--- src/rtl/mmio_pkg.sv ---
// Shared constants for the MMIO port responder: register offsets (word index
// Address[4:2]), STATUS bit positions and the I/O window size.
package mmio_pkg;

    localparam int unsigned MMIO_WINDOW_BYTES = 32;

    localparam logic [2:0] OFF_PORT_OUT  = 3'd0;
    localparam logic [2:0] OFF_PORT_IN   = 3'd1;
    localparam logic [2:0] OFF_STATUS    = 3'd2;
    localparam logic [2:0] OFF_TIMER_CMP = 3'd3;
    localparam logic [2:0] OFF_TIMER_CNT = 3'd4;
    localparam logic [2:0] OFF_IRQ_MASK  = 3'd5;

    localparam int unsigned STS_IN_CHG  = 0;
    localparam int unsigned STS_TMR_EXP = 1;

endpackage

--- src/rtl/mmio_input_sync.sv ---
// Two-flop synchronizer for the external input port plus a previous-value
// flop, producing the synchronized value and a one-cycle change indication.
module mmio_input_sync #(
    parameter int unsigned IN_WIDTH = 8
) (
    input  logic                clk,
    input  logic                reset,
    input  logic [IN_WIDTH-1:0] async_in,
    output logic [IN_WIDTH-1:0] sync_val,
    output logic                changed
);

    logic [IN_WIDTH-1:0] s1_r;
    logic [IN_WIDTH-1:0] s2_r;
    logic [IN_WIDTH-1:0] s3_r;

    // Synchronizer chain; s3 holds the previous synchronized value
    always_ff @(posedge clk or negedge reset) begin
        if (!reset) begin
            s1_r <= '0;
            s2_r <= '0;
            s3_r <= '0;
        end else begin
            s1_r <= async_in;
            s2_r <= s1_r;
            s3_r <= s2_r;
        end
    end

    assign sync_val = s2_r;
    assign changed  = (s2_r != s3_r);

endmodule

--- src/rtl/mmio_port_responder.sv ---
// MMIO target on the MIPS data-memory bus: PortOut, synchronized PortIn,
// compare timer and sticky STATUS. Optional interrupt logic under MMIO_IRQ_EN.
module mmio_port_responder
    import mmio_pkg::*;
#(
    parameter logic [31:0] BASE_ADDR   = 32'h1001_0100,
    parameter int unsigned IN_WIDTH    = 8,
    parameter int unsigned TIMER_WIDTH = 32
) (
    input  logic                clk,
    input  logic                reset,
    input  logic [31:0]         Address,
    input  logic [31:0]         WriteData,
    input  logic                MemWrite,
    input  logic                MemRead,
    input  logic [IN_WIDTH-1:0] PortIn,
    output logic [31:0]         ReadData,
    output logic                Hit,
    output logic [31:0]         PortOut
`ifdef MMIO_IRQ_EN
    ,
    output logic                irq
`endif
);

    logic                   hit_s;
    logic [2:0]             offset_s;
    logic                   wr_en_s;
    logic                   rd_en_s;
    logic [IN_WIDTH-1:0]    sync_val_s;
    logic                   in_chg_s;
    logic                   tmr_exp_s;
    logic                   cmp_wr_s;
    logic                   status_clr_s;
    logic [1:0]             status_set_s;
    logic [1:0]             status_nxt_s;
    logic [TIMER_WIDTH-1:0] cnt_nxt_s;
    logic [31:0]            port_out_r;
    logic [TIMER_WIDTH-1:0] cmp_r;
    logic [TIMER_WIDTH-1:0] cnt_r;
    logic [1:0]             status_r;
    logic                   unused_addr_s;
`ifdef MMIO_IRQ_EN
    logic [1:0]             irq_mask_r;
    logic                   irq_r;
`endif

    // Byte lane bits are irrelevant: registers are whole words
    assign unused_addr_s = ^Address[1:0];

    assign hit_s    = (Address[31:5] == BASE_ADDR[31:5]);
    assign offset_s = Address[4:2];
    assign wr_en_s  = MemWrite & hit_s;
    assign rd_en_s  = MemRead & hit_s;
    assign cmp_wr_s = wr_en_s && (offset_s == OFF_TIMER_CMP);

    mmio_input_sync #(
        .IN_WIDTH (IN_WIDTH)
    ) u_input_sync (
        .clk      (clk),
        .reset    (reset),
        .async_in (PortIn),
        .sync_val (sync_val_s),
        .changed  (in_chg_s)
    );

    // Timer next state; a CMP write restarts the count from zero
    always_comb begin
        cnt_nxt_s = cnt_r;
        tmr_exp_s = (cmp_r != '0) && (cnt_r == cmp_r);
        if (cmp_wr_s) begin
            cnt_nxt_s = '0;
        end else if (cmp_r == '0) begin
            cnt_nxt_s = '0;
        end else if (tmr_exp_s) begin
            cnt_nxt_s = '0;
        end else begin
            cnt_nxt_s = cnt_r + TIMER_WIDTH'(1);
        end
    end

    // Sticky flags: a set in the same cycle as a clear-on-read wins
    always_comb begin
        status_set_s              = 2'b00;
        status_set_s[STS_IN_CHG]  = in_chg_s;
        status_set_s[STS_TMR_EXP] = tmr_exp_s;
        status_clr_s              = rd_en_s && (offset_s == OFF_STATUS);
        status_nxt_s              = status_set_s | (status_r & ~{2{status_clr_s}});
    end

    // Architectural registers
    always_ff @(posedge clk or negedge reset) begin
        if (!reset) begin
            port_out_r <= 32'd0;
            cmp_r      <= '0;
            cnt_r      <= '0;
            status_r   <= 2'b00;
        end else begin
            if (wr_en_s && (offset_s == OFF_PORT_OUT)) begin
                port_out_r <= WriteData;
            end
            if (cmp_wr_s) begin
                cmp_r <= TIMER_WIDTH'(WriteData);
            end
            cnt_r    <= cnt_nxt_s;
            status_r <= status_nxt_s;
        end
    end

`ifdef MMIO_IRQ_EN
    // Interrupt mask and registered interrupt output
    always_ff @(posedge clk or negedge reset) begin
        if (!reset) begin
            irq_mask_r <= 2'b00;
            irq_r      <= 1'b0;
        end else begin
            if (wr_en_s && (offset_s == OFF_IRQ_MASK)) begin
                irq_mask_r <= WriteData[1:0];
            end
            irq_r <= |(status_r & irq_mask_r);
        end
    end

    assign irq = irq_r;
`endif

    // Combinational read mux; returns pre-write contents on a same-cycle store
    always_comb begin
        ReadData = 32'd0;
        if (rd_en_s) begin
            case (offset_s)
                OFF_PORT_OUT:  ReadData = port_out_r;
                OFF_PORT_IN:   ReadData = 32'(sync_val_s);
                OFF_STATUS:    ReadData = {30'd0, status_r};
                OFF_TIMER_CMP: ReadData = 32'(cmp_r);
                OFF_TIMER_CNT: ReadData = 32'(cnt_r);
`ifdef MMIO_IRQ_EN
                OFF_IRQ_MASK:  ReadData = {30'd0, irq_mask_r};
`endif
                default:       ReadData = 32'd0;
            endcase
        end else begin
            ReadData = 32'd0;
        end
    end

    assign Hit     = hit_s;
    assign PortOut = port_out_r;

endmodule

--- config.mk ---
export PLATFORM = asap7
export DESIGN_NAME = mmio_port_responder
export DESIGN_NICKNAME = d
export VERILOG_FILES = /design/src/rtl/mmio_pkg.sv /design/src/rtl/mmio_input_sync.sv /design/src/rtl/mmio_port_responder.sv
export SDC_FILE = /design/constraint.sdc
export NUM_CORES = 1
export LEC_CHECK = 0
export BUFFER_PORTS_ARGS = -buffer_cell BUFx2_ASAP7_75t_R
export CAP_MARGIN = 10
export CORE_MARGIN = 1.5
export CORE_UTILIZATION = 55
export CORNER = BC
export CTS_BUF_LIST = BUFx4_ASAP7_75t_R
export DETAILED_ROUTE_END_ITERATION = 10
export GPL_ROUTABILITY_DRIVEN = 0
export GPL_TIMING_DRIVEN = 0
export HOLD_SLACK_MARGIN = 12.0
export PLACE_DENSITY = 0.8
export RECOVER_POWER = 25
export SLEW_MARGIN = 20
export SYNTH_ARGS = -nofsm -noshare
export SYNTH_HDL_FRONTEND = slang
export SYNTH_SLANG_ARGS = --single-unit
export TNS_END_PERCENT = 100
--- constraint.sdc ---
# times in ps, capacitances in fF
create_clock -name clk -period 570 [get_ports clk]
set_input_delay 0 -clock clk [delete_from_list [all_inputs] [get_ports clk]]
set_output_delay 0 -clock clk [all_outputs]
set_load 1 [all_outputs]
# Word-level counts from Yosys, hierarchy flattened
# Cells that the tools add are included.
[totals] inputBits=76 word_cells=32 latch_bits=0 rom_bits=0 out_inout_bits=65 mem_bits_rw=0 memories=0 register_bits=122
[classes] mux=5 n_reduce_logical=7 magnitude_cmp=0 n_eq_ne=7 n_div=0 n_mul=0 shift=0 bitwise=5 add_sub_neg=1
[op_table] cell="$pmux W32 S5" n=1
[op_table] cell="$mux W32" n=4
[op_table] cell="$add A32 B1 Y32 const B" n=1
[op_table] cell="$eq A32 B32 Y1" n=1
[op_table] cell="$logic_not A32 Y1" n=1
[op_table] cell="$reduce_bool A32 Y1" n=1
[op_table] cell="$eq A27 B24 Y1 const B" n=1
[op_table] cell="$ne A8 B8 Y1" n=1
[op_table] cell="$eq A3 B2 Y1 const B" n=2
[op_table] cell="$logic_and A1 B1 Y1" n=4
[op_table] cell="$eq A3 B1 Y1 const B" n=1
[op_table] cell="$eq A3 B3 Y1 const B" n=1
[op_table] cell="$logic_not A3 Y1" n=1
[op_table] cell="$and A1 B1 Y1" n=2
[op_table] cell="$and A2 B2 Y2" n=1
[op_table] cell="$not A2 Y2" n=1
[op_table] cell="$or A2 B2 Y2" n=1

# Logic depth before layout (Yosys ltp)
# Gate-level depths: netlist of run 1.
[depth] depth_word=6 mapped_depth=8 depth_no_buf=5

# By module
# Synthesis of run 1 repeated with hierarchy kept, for this count alone.
[unflattened] cells_unflattened=670 hier_area_um2=97.832
[by_module_without_submodules] module="mmio_port_responder" seq_area_each_um2=37.150 area_per_inst_um2=86.489 instances=1 cells_each=619
[by_module_without_submodules] module="mmio_input_sync" seq_area_each_um2=9.098 area_per_inst_um2=11.343 instances=1 cells_each=51

# Least setup slack after synthesis of run 1
# No wires, ideal clock.
[synth_path] kind="reg-to-reg" from="register cnt_r[1]" to="register cnt_r[31]" period_less_slack_ps=251.3 path_slack_ps=318.7 required_ps=555.2 setup_time_ps=14.8 path_stages_with_launch=8 t_arrival_ps=236.5 cell_sequence="DFFASRHQNx1 > OR5x1 > BUFx3 > OR4x2 > BUFx6f > OR4x1 > XOR2x2 > AND3x2"
[synth_between] elab_chain_cells=5 word_cells_on_any_way=6 cone_classes="add/sub (1); eq/ne (1); mux (3); reduce/logical (1)"
[synth_rtl] item="from (decl)" line_no="mmio_port_responder.sv:40" text="logic [TIMER_WIDTH-1:0] cnt_r;"
[synth_rtl] item="from (signal assigned)" line_no="mmio_port_responder.sv:105" text="cnt_r <= cnt_nxt_s;"
[synth_rtl] item="branches (longest 2 deep; another with $add A32 B1 Y32)"
[synth_rtl] item="$mux W32 *" line_no="mmio_port_responder.sv:75" text="end else if (tmr_exp_s) begin"
[synth_rtl] item="$mux W32 *" line_no="mmio_port_responder.sv:73" text="end else if (cmp_r == '0) begin"
[synth_rtl] item="$mux W32 *" line_no="mmio_port_responder.sv:71" text="if (cmp_wr_s) begin"
[synth_rtl] item="named net cnt_nxt_s[31]" line_no="mmio_port_responder.sv:37" text="logic [TIMER_WIDTH-1:0] cnt_nxt_s;"
# Mark *: on every way through the listed nets, which the timed path passes.
# A chain may end at the register's enable or synchronous reset.

# Worst setup path after layout of run 1
# Ends and elaborated chain as after synthesis.

==> metrics.md, run 1 <==
| Metric | Value |
|---|---|
| # resized after CTS | 0 |
| Root Buffer | BUFx4 |
| Hold/Removal Path Class | primary input to flop |
| Net count reported at finish | 1315 |
| Vias in the first global route | between 8000 and 9000 |
| DRC | 0 |
| Core area | 184 µm² |
| Worst-Skew Late Latency | ~56 ps |
| Mapped Area | between 100 and 150 µm² |
| Synth Instances | between 700 and 800 |
| Global Route Usage Sum | 12.4% |
| Starting Density | between 50 and 60% |
| VDD IR max | ~2 mV |
| Seq/Total Area, Yosys | 45.0% |
| Global-route wire length before repair | between 4000 and 5000 µm |
| Clk pin slew, worst setup/hold paths | 18 ps |
| Final hold vios | 0 |
| Wire per inst | between 2 and 2.5 µm |
| Critical path endpoint category | flop |
| CP arrival | ~310 ps |
| Row cnt | 50 |
| Drt pass-1 iters | 4 |
| P per Cell Area | between 3000 and 4000 mW/mm² |
| Slew HR | between 40% and 50% |
| Area growth, synth to finish | 38.2% |
| Clock tree buffer depth | 2 |
| Yosys cell types | 32 |
| Htree depth | 4 |
| Detail Placement HPWL | ~1900 µm |
| Chip Height | roughly 17 µm |
| TNS Setup | 0 ps |
| CP Launch Point | cnt_r[1]$_DFF_PN0_ |
| Comb power frac | between 15 and 20% |
| Maxcap violations | 0 |
| Port bufs | ~140 |
| Required time of the critical path | around 600 ps |
| Die area | 278 µm² |
| Multi-input gate area | between 40 and 50 µm² |
| Endpoints failing setup | 0 |
| Worst Tran Pin Value | 167 ps |
| Clock Power Share | around 44% |
| CTS Buf Count | 17 |
| Int Pwr | around 0.32 mW |
| Crit Path Class | flop to flop |
| # fillers | about 850 |
| Vias | between 9000 and 10000 |
| Fin crit share | between 40% and 50% |
| Hold Crit Start | PortIn[0] |
| Fin util | between 70% and 80% |
| Total gr overflow | 0 |
| Horiz. Die Dim | 16.7 µm |
| Minimum clock period after layout | about 270 ps |
| Largest net degree at the start of global routing | 46 |
| R2R Path Start | cnt_r[1]$_DFF_PN0_ |
| Flop pwr share | roughly 39% |
| Max-slew violations | 0 |
| DRT iter0 DRCs | between 150 and 200 |
| Ant. Diodes | 0 |
| NetSw | approximately 0.18 mW |
| WHS Path Cells | 7 |
| Worst setup SP type | flop |
| Via/cell ratio | about 7.0 |
| Fmax achieved | about 3700 MHz |
| Number of routed nets with antenna violations | 0 |
| Reg-to-reg setup timing slack | slightly below 300 ps |
| Synth Register Bits | about 120 |
| YS warnings | 1 |
| TritonCTS clock tree | done |
| R2r worst-path depth | 7 |
| IO Count | about 140 |
| Post-Route WL | 2940 µm |
| RSZ-0062 raised after global routing | false |
| Syn Area/Cell | ~0.14 µm² |
| Seq. cell area | about 46 µm² |
| Status | finished, final reports clean |
| Switching Share | a little over a third |
| CTS sink cnt | 122 |
| Share of layout cells above drive strength 1 | between 50% and 60% |
| Clock skew | roughly 4.7 ps |
| Crit-path max FO | 10 |
| Leakage | a little over 80 nW |
[logic make-up (layout without fill, tap and decap cells)]
group | Yosys count | after routing | synth area share [%]
simple gates | 213 | 213 | 20.1
other cells | 1 | 122 | 0.0425
compound gates | 180 | 180 | 18.7
xor+xnor | 53 | 53 | 8.26
buf+inv | 146 | 562 | 7.94
flops | 122 | 122 | 45.0
[cell usage in the layout (no fill, tap or decap), drive strengths merged, types with 7 or more instances in the layout]
cell / count
AND3: 17
AND4: 22
AO21: 35
BUF: 456
DFFASRHQN: 122
INV: 106
NAND2: 35
NOR2: 34
OA21: 94
OA211: 24
OA22: 7
OAI21: 11
OR2: 8
OR3: 21
OR4: 50
OR5: 14
TIEHI: 122
XNOR2: 8
XOR2: 45
[critical path: stages (launching register included)]
cell and delay [ps]:
DFFASRHQNx1 60, OR5x1 37, BUFx3 19, OR4x2 39, BUFx6f 21, OR4x1 32
XOR2x2 27, AND3x2 20
[through the flow]
stage / cell area (µm²) / hold slack (ps) / setup WS [ps] / power [mW] / std cells
2_1_floorplan: 108 / -16.9 / 319 / 0.230 / 836
3_3_place_gp: 121 / 1.04 / 306 / 0.253 / 1073
3_5_place_dp: 122 / 1.12 / 306 / 0.255 / 1075
4_1_cts: 141 / -34.9 / 300 / 0.489 / 1331
5_1_grt: 142 / 11.8 / 294 / 0.508 / 1352
6_report: 142 / 14.0 / 298 / 0.496 / 1352
[registers in the layout, summed over array words and instances (netlist names)]
signal / count
status_r: 2
cnt_r: 32
PortOut: 32
u_input_sync.s1_r: 8
u_input_sync.sync_val: 8
u_input_sync.s3_r: 8
cmp_r: 32
[cells in the mapped netlist (all sizes together)]
cell type  count  area share, %
NOR2          34            2.9
OR2            8           0.68
AND4          22            2.2
AO21          35            3.0
OA21          94            9.3
AND5           3           0.34
BUF           55            4.1
OA22           7           0.99
DFFASRHQN    122             45
XNOR2          8            1.2
OAI21         11            1.2
OR3           21            2.0
OA33           1           0.14
INV           91            3.9
OR5           14            1.6
XOR2          45            7.0
OA211         24            2.7
OA222          5           0.85
AOI21          1           0.11
TIEHI          1          0.043
NAND2         35            3.0
AND2           5           0.43
OAI22          2           0.28
NOR3           4           0.62
AND3          17            1.5
OR4           50            5.0
[cell type report]
class,instances,area share (%)
Sequential cell,122,32.5
Multi-Input combinational cell,446,34.1
Tap cell,100,2.05
Buffer,55,2.94
Clock inverter,15,0.749
Timing Repair Buffer,384,19.9
Inverter,91,2.80
Tie cell,122,3.76
Clock buffer,17,1.22
[power groups by stage]
stage	Sequential, mW	Combinational (mW)	Clock, mW
detailed placement	0.201	0.0541	0
global route	0.195	0.0869	0.226
floorplan	0.200	0.0300	0
finish	0.195	0.0837	0.217
CTS	0.195	0.0788	0.214
global placement	0.201	0.0518	0
[layer usage]
metal / track usage [%] / wire length, µm / vias to the layer above
M7: 0 / 0 / -
M6: 0 / 0 / 0
M5: 4.62 / 148 / 0
M4: 3.00 / 351 / 160
M3: 27.1 / 1560 / 823
M2: 25.2 / 886 / 5017
M1: - / - / 3403
[path summary, 6_finish.rpt]
path                                                 endpoint
max                                       cnt_r[31]$_DFF_PN0_
min                            u_input_sync.s1_r[0]$_DFF_PN0_
max reg2reg                               cnt_r[31]$_DFF_PN0_
min reg2reg                u_input_sync.sync_val[0]$_DFF_PN0_
max in group asynchronous                 cnt_r[22]$_DFF_PN0_
min in group asynchronous              PortOut[5]$_DFFE_PN0P_
[what timing repair did]
item	4_1_cts	5_1_grt
hold buffers	224	21
setup buffers	0	0
hold endpoints to repair	158	6
Power figures use the tool's default switching activity.
==> run 2: changes to the inputs <==
CORE_UTILIZATION = 53   (was 55)
clock period = 250 ps   (was 570 ps; I/O delays follow)
==> metrics.md, run 2 (same netlist as run 1, synthesis figures left out) <==
| Metric | Value |
|---|---|
| Status | finished, final reports clean |
| Share of layout cells above drive strength 1 | between 50% and 60% |
| Crit-path max cell delay | 40 ps |
| TritonCTS clock tree | done |
| CP Launch Point | cnt_r[12]$_DFF_PN0_ |
| Core area | ~190 µm² |
| Crit-path max FO | 8 |
| R2R Path Start | cnt_r[12]$_DFF_PN0_ |
| Crit path to | cnt_r[31]$_DFF_PN0_ |
| Fmax achieved | a little over 4000 MHz |
| CTS sink cnt | about 120 |
| Wire per inst | between 2 and 2.5 µm |
| Worst Tran Pin Value | 181 ps |
| P per Cell Area | about 7900 mW/mm² |
| DRT iter0 DRCs | ~300 |
| Number of routed nets with antenna violations | 0 |
| Global Route Usage Sum | roughly 12% |
| # fillers | between 900 and 1000 |
| RSZ-0062 raised after global routing | false |
| Slew HR | between 40% and 50% |
| Global-route wire length before repair | between 4000 and 5000 µm |
| Vias in the first global route | 8682 |
| Fin crit share | a little over nine tenths |
| Max-slew violations | 0 |
| Fin util | between 70% and 80% |
| Post-route worst setup slack | between 2 and 3 ps |
| Commonest non-fill, non-tap cell in the layout | BUFx2 |
| CP arrival | slightly below 300 ps |
| Tot Pwr | 1.13 mW |
| Chip Height | between 15 and 20 µm |
| VDD IR max | ~3.8 mV |
| Largest net degree at the start of global routing | 48 |
| Endpoints failing setup | 0 |
| Htree depth | 4 |
| Reg-to-reg setup timing slack | approximately 2.6 ps |
| Min Hold Slack | 14.4 ps |
| Clk pin slew, worst setup/hold paths | approximately 17 ps |
| Final hold vios | 0 |
| Minimum clock period after layout | 247 ps |
| CP max-delay cell | DFFASRHQNx1 |
| Setup slack at placement | -14.2 ps |
| Dpl cells | between 1000 and 1500 |
| Crit Path Class | flop to flop |
| IO Count | ~140 |
| Post-Route WL | ~2900 µm |
| CTS Buf Count | 17 |
| Drt pass-1 iters | 4 |
| Via/cell ratio | just under 7 |
| Critical path endpoint category | flop |
| R2r worst-path depth | 7 |
| Area growth, synth to finish | 38.7% |
| Maxcap violations | 0 |
| Die area | about 290 µm² |
| Root Buffer | BUFx4 |
| Hold/Removal Path Class | primary input to flop |
| Horiz. Die Dim | about 17 µm |
| Worst-Skew Late Latency | around 55 ps |
| CP cell instances | BUFx2, OR5x1, OR4x2, BUFx6f, OR4x1, XOR2x2, AND3x2 |
| Total gr overflow | 0 |
| Non-Filler Instances | 1356 |
| Clock tree buffer depth | 2 |
| Leakage | roughly 80 nW |
| Starting Density | 53.8% |
| DRC | 0 |
| Clock skew | approximately 3.8 ps |
| Ant. Diodes | 0 |
| Required time of the critical path | between 200 and 300 ps |
| Worst setup SP type | flop |
| Seq. cell area | around 46 µm² |
| Detail Placement HPWL | 1960 µm |
| Most frequent cells in the layout | BUFx2 (423), DFFASRHQNx1 (122), TIEHIx1 (122) |
| Net count reported at finish | roughly 1300 |
| Port bufs | approximately 140 |
| Multi-input gate area | about 48 µm² |
| Critical R2R Capture | cnt_r[31]$_DFF_PN0_ |
| Row cnt | 51 |
| Vias | 9414 |
[run 2: cell count changes in the layout (fill, tap and decap cells not counted), sizes merged]
cell | before | now
INV | 106 | 105
BUF | 456 | 459
[run 2: metrics by stage]
step	TNS, ps	instance area [µm²]
after global routing	0	143
final	0	143
after global placement	-13.9	121
after detailed placement	-14.2	122
after CTS	-0.947	141
after floorplan	-1.27	108
[run 2: repair_timing]
| action | in CTS | in global routing |
|---|---|---|
| pin swaps | 3 | 2 |
| setup buffers | 7 | 7 |
| hold endpoints to repair | 155 | 4 |
| gates resized for setup | 0 | 2 |
| setup endpoints to repair | 3 | 5 |
| hold buffers | 224 | 11 |
[run 2: where the power goes]
group / total (mW) / internal (mW) / switching (mW)
clock network: 0.491 / 0.188 / 0.303
logic: 0.190 / 0.0977 / 0.0918
registers: 0.445 / 0.440 / 0.00479
total: 1.13 / 0.726 / 0.400
[run 2: worst max-delay path: cells and delay by family, from the launching register on]
kind	cells	cell delay [ps]
buffers and inverters	2	41
AND/OR/NAND/NOR	4	124
flip-flops	1	40
XOR/XNOR	1	27
[run 2: metal layers]
layer / GRT usage (%) / routed length, µm
M7: 0 / 0
M6: 0 / 0
M5: 3.63 / 127
M4: 2.82 / 358
M3: 26.9 / 1580
M2: 25.8 / 878
[run 2: how the worst min path moves through the flow]
stage	start	slack (ps)	cells after the start	endpoint
2_1_floorplan	reset	-17	0	PortOut[0]$_DFFE_PN0P_
3_5_place_dp	PortIn[6]	1	1	u_input_sync.s1_r[6]$_DFF_PN0_
3_3_place_gp	PortIn[0]	1	1	u_input_sync.s1_r[0]$_DFF_PN0_
4_1_cts	PortIn[5]	-35	3	u_input_sync.s1_r[5]$_DFF_PN0_
5_1_grt	PortIn[2]	12	7	u_input_sync.s1_r[2]$_DFF_PN0_
6_report	PortIn[2]	14	7	u_input_sync.s1_r[2]$_DFF_PN0_
[run 2: cell type report]
type	count	share of cell area (%)
clock buffer	17	1.22
clock inverter	14	0.726
buffer	54	2.84
tie	122	3.74
sequential	122	32.4
tap	102	2.09
inverter	91	2.79
timing repair buffer	388	20.2
multi-input combinational	446	33.9
==> run 3: changes to the inputs <==
--- a/config.mk
+++ b/config.mk
@@ -18,4 +18,5 @@
 export PLACE_DENSITY = 0.8
 export RECOVER_POWER = 25
+export SETUP_SLACK_MARGIN = 40.0
 export SLEW_MARGIN = 20
 export SYNTH_ARGS = -nofsm -noshare
==> constraint.sdc (replaced) <==
# times in ps, capacitances in fF
create_clock -name clk -period 250 [get_ports clk]
set_input_delay 12.5 -clock clk [delete_from_list [all_inputs] [get_ports clk]]
set_output_delay 12.5 -clock clk [all_outputs]
set_load 1 [all_outputs]
==> metrics.md, run 3 (same netlist as run 1, synthesis figures left out) <==
| Metric | Value |
|---|---|
| Leakage | between 90 and 100 nW |
| Stages on worst setup path | 8 |
| DRC | 0 |
| Ant. Diodes | 0 |
| Endpoints failing setup | 0 |
| Global Route Usage Sum | 12.9% |
| Largest net degree at the start of global routing | 51 |
| Row cnt | approximately 50 |
| Crit-path max cell delay | 45 ps |
| Crit path to | cnt_r[31]$_DFF_PN0_ |
| CP Launch Point | cnt_r[0]$_DFF_PN0_ |
| Commonest non-fill, non-tap cell in the layout | BUFx2 |
| Number of routed nets with antenna violations | 0 |
| Non-Filler Instances | approximately 1400 |
| Status | finished, final reports clean |
| Fin crit share | 99.5% |
| Fin util | 77.0% |
| Clk pin slew, worst setup/hold paths | a little over 20 ps |
| Worst Tran Pin Value | about 180 ps |
| Vias in the first global route | about 8600 |
| Slew HR | roughly 45% |
| Required time of the critical path | around 290 ps |
| Detail Placement HPWL | 2000 µm |
| Most frequent cells in the layout | BUFx2 (335), DFFASRHQNx1 (122), TIEHIx1 (122) |
| Fmax achieved | roughly 4000 MHz |
| Design Area, Final | 147 µm² |
| Crit-path max FO | 4 |
| Port bufs | 137 |
| CTS Buf Count | 17 |
| Maxcap violations | 0 |
| Horiz. Die Dim | 16.9 µm |
| Hold/Removal Path Class | primary input to asynchronous set/reset pin |
| Die area | about 290 µm² |
| Critical R2R Capture | cnt_r[31]$_DFF_PN0_ |
| Total gr overflow | 0 |
| Worst setup SP type | flop |
| IO Count | about 140 |
| Final hold vios | 0 |
| R2r worst-path depth | 8 |
| Crit-path leading delay family | simple AND/OR/NAND/NOR gates |
| Starting Density | between 50 and 60% |
| Drt pass-1 iters | 4 |
| Crit Path Class | flop to flop |
| Min Hold Slack | roughly 12 ps |
| R2R Path Start | cnt_r[0]$_DFF_PN0_ |
| TNS Setup | 0 ps |
| TritonCTS clock tree | done |
| Minimum clock period after layout | ~250 ps |
| Htree depth | 4 |
| Reg-to-reg setup timing slack | 1 ps |
| Via/cell ratio | 7.10 |
| VDD IR max | around 5 mV |
| CP arrival | about 290 ps |
| Area growth, synth to finish | 43.0% |
| Chip Height | around 17 µm |
| Dpl cells | 1077 |
| CTS sink cnt | ~120 |
| Net count reported at finish | between 1000 and 1500 |
| GR peak layer | M2 |
| Core area | about 190 µm² |
| RSZ-0062 raised after global routing | true |
| Clock tree buffer depth | 2 |
| DRT iter0 DRCs | 263 |
| Clock skew | between 6 and 7 ps |
| Wire per inst | roughly 2.3 µm |
| Vias | 9601 |
| Worst Path Buf+Inv | 3 |
| P per Cell Area | slightly above 8000 mW/mm² |
| CP cell instances | BUFx6f, OR5x1, BUFx3, OR4x2, BUFx6f, OR4x1, XOR2x2, AND3x2 |
| Post-route worst setup slack | roughly 1.1 ps |
| Setup slack at placement | -16.3 ps |
| M3 Resource Use GR | a little over a quarter |
| Most used cell, CP | BUFx6f |
| Global-route wire length before repair | around 4600 µm |
| M4 global-route usage | 4.99% |
| Max-slew violations | 0 |
| Share of layout cells above drive strength 1 | 54.4% |
| Post-Place Cell Area | about 120 µm² |
| Root Buffer | BUFx4 |
| Critical path endpoint category | flop |
| GR Layer Usage M2 | ~28% |
| CP max-delay cell | DFFASRHQNx1 |
| Worst-Skew Late Latency | 59 ps |
| Post-Route WL | approximately 3100 µm |
| Tot Pwr | roughly 1.2 mW |
## run 3: changes by cell type in the layout (fill, tap and decap cells not counted), sizes merged
cell,delta
CKINVDC,+8
INV,-7
BUF,-4
## run 3: where the power goes
group	total [mW]	internal [mW]	switching (mW)
clock network	0.579	0.212	0.367
registers	0.444	0.439	0.00531
logic	0.179	0.0884	0.0902
## run 3: timing repair
action	4_1_cts	5_1_grt
gates cloned	3	2
endpoints found under the hold margin	196	0
hold buffers	187	0
setup buffers	33	19
gates resized for setup	41	47
setup endpoints to repair	63	61
pin swaps	43	29
## run 3: worst reg2reg max path: stages, from the launching register on
cell	delay, ps
DFFASRHQNx1	45
BUFx6f	16
OR5x1	28
BUFx3	16
OR4x2	33
BUFx6f	17
OR4x1	32
XOR2x2	26
AND3x2	20
## run 3: final cells by class
type,count,area [µm²]
repair buffers,383,30.1
plain buffers,55,4.75
well taps,102,2.97
multi-input cells,446,48.7
flip-flops and latches,122,46.2
clock buffers,17,1.74
clock inverters,15,3.24
tie cells,122,5.34
inverters,91,3.98
fillers,774,44.0
## run 3: per-layer routing
metal | up-vias | part of all wire, % | routed length, µm
M7 | - | 0 | 0
M6 | 0 | 0 | 0
M5 | 4 | 2.4 | 77
M4 | 92 | 17 | 522
M3 | 1035 | 51 | 1590
M2 | 5070 | 30 | 956
M1 | 3400 | - | -
## run 3: worst min path at each step
stage / cells past startpoint / endpoint / start
floorplan: 0 / PortOut[0]$_DFFE_PN0P_ / reset
global placement: 1 / u_input_sync.s1_r[4]$_DFF_PN0_ / PortIn[4]
detailed placement: 1 / u_input_sync.s1_r[7]$_DFF_PN0_ / PortIn[7]
CTS: 6 / cmp_r[7]$_DFFE_PN0P_ / WriteData[7]
global route: 5 / PortOut[21]$_DFFE_PN0P_ / reset
finish: 5 / PortOut[21]$_DFFE_PN0P_ / reset
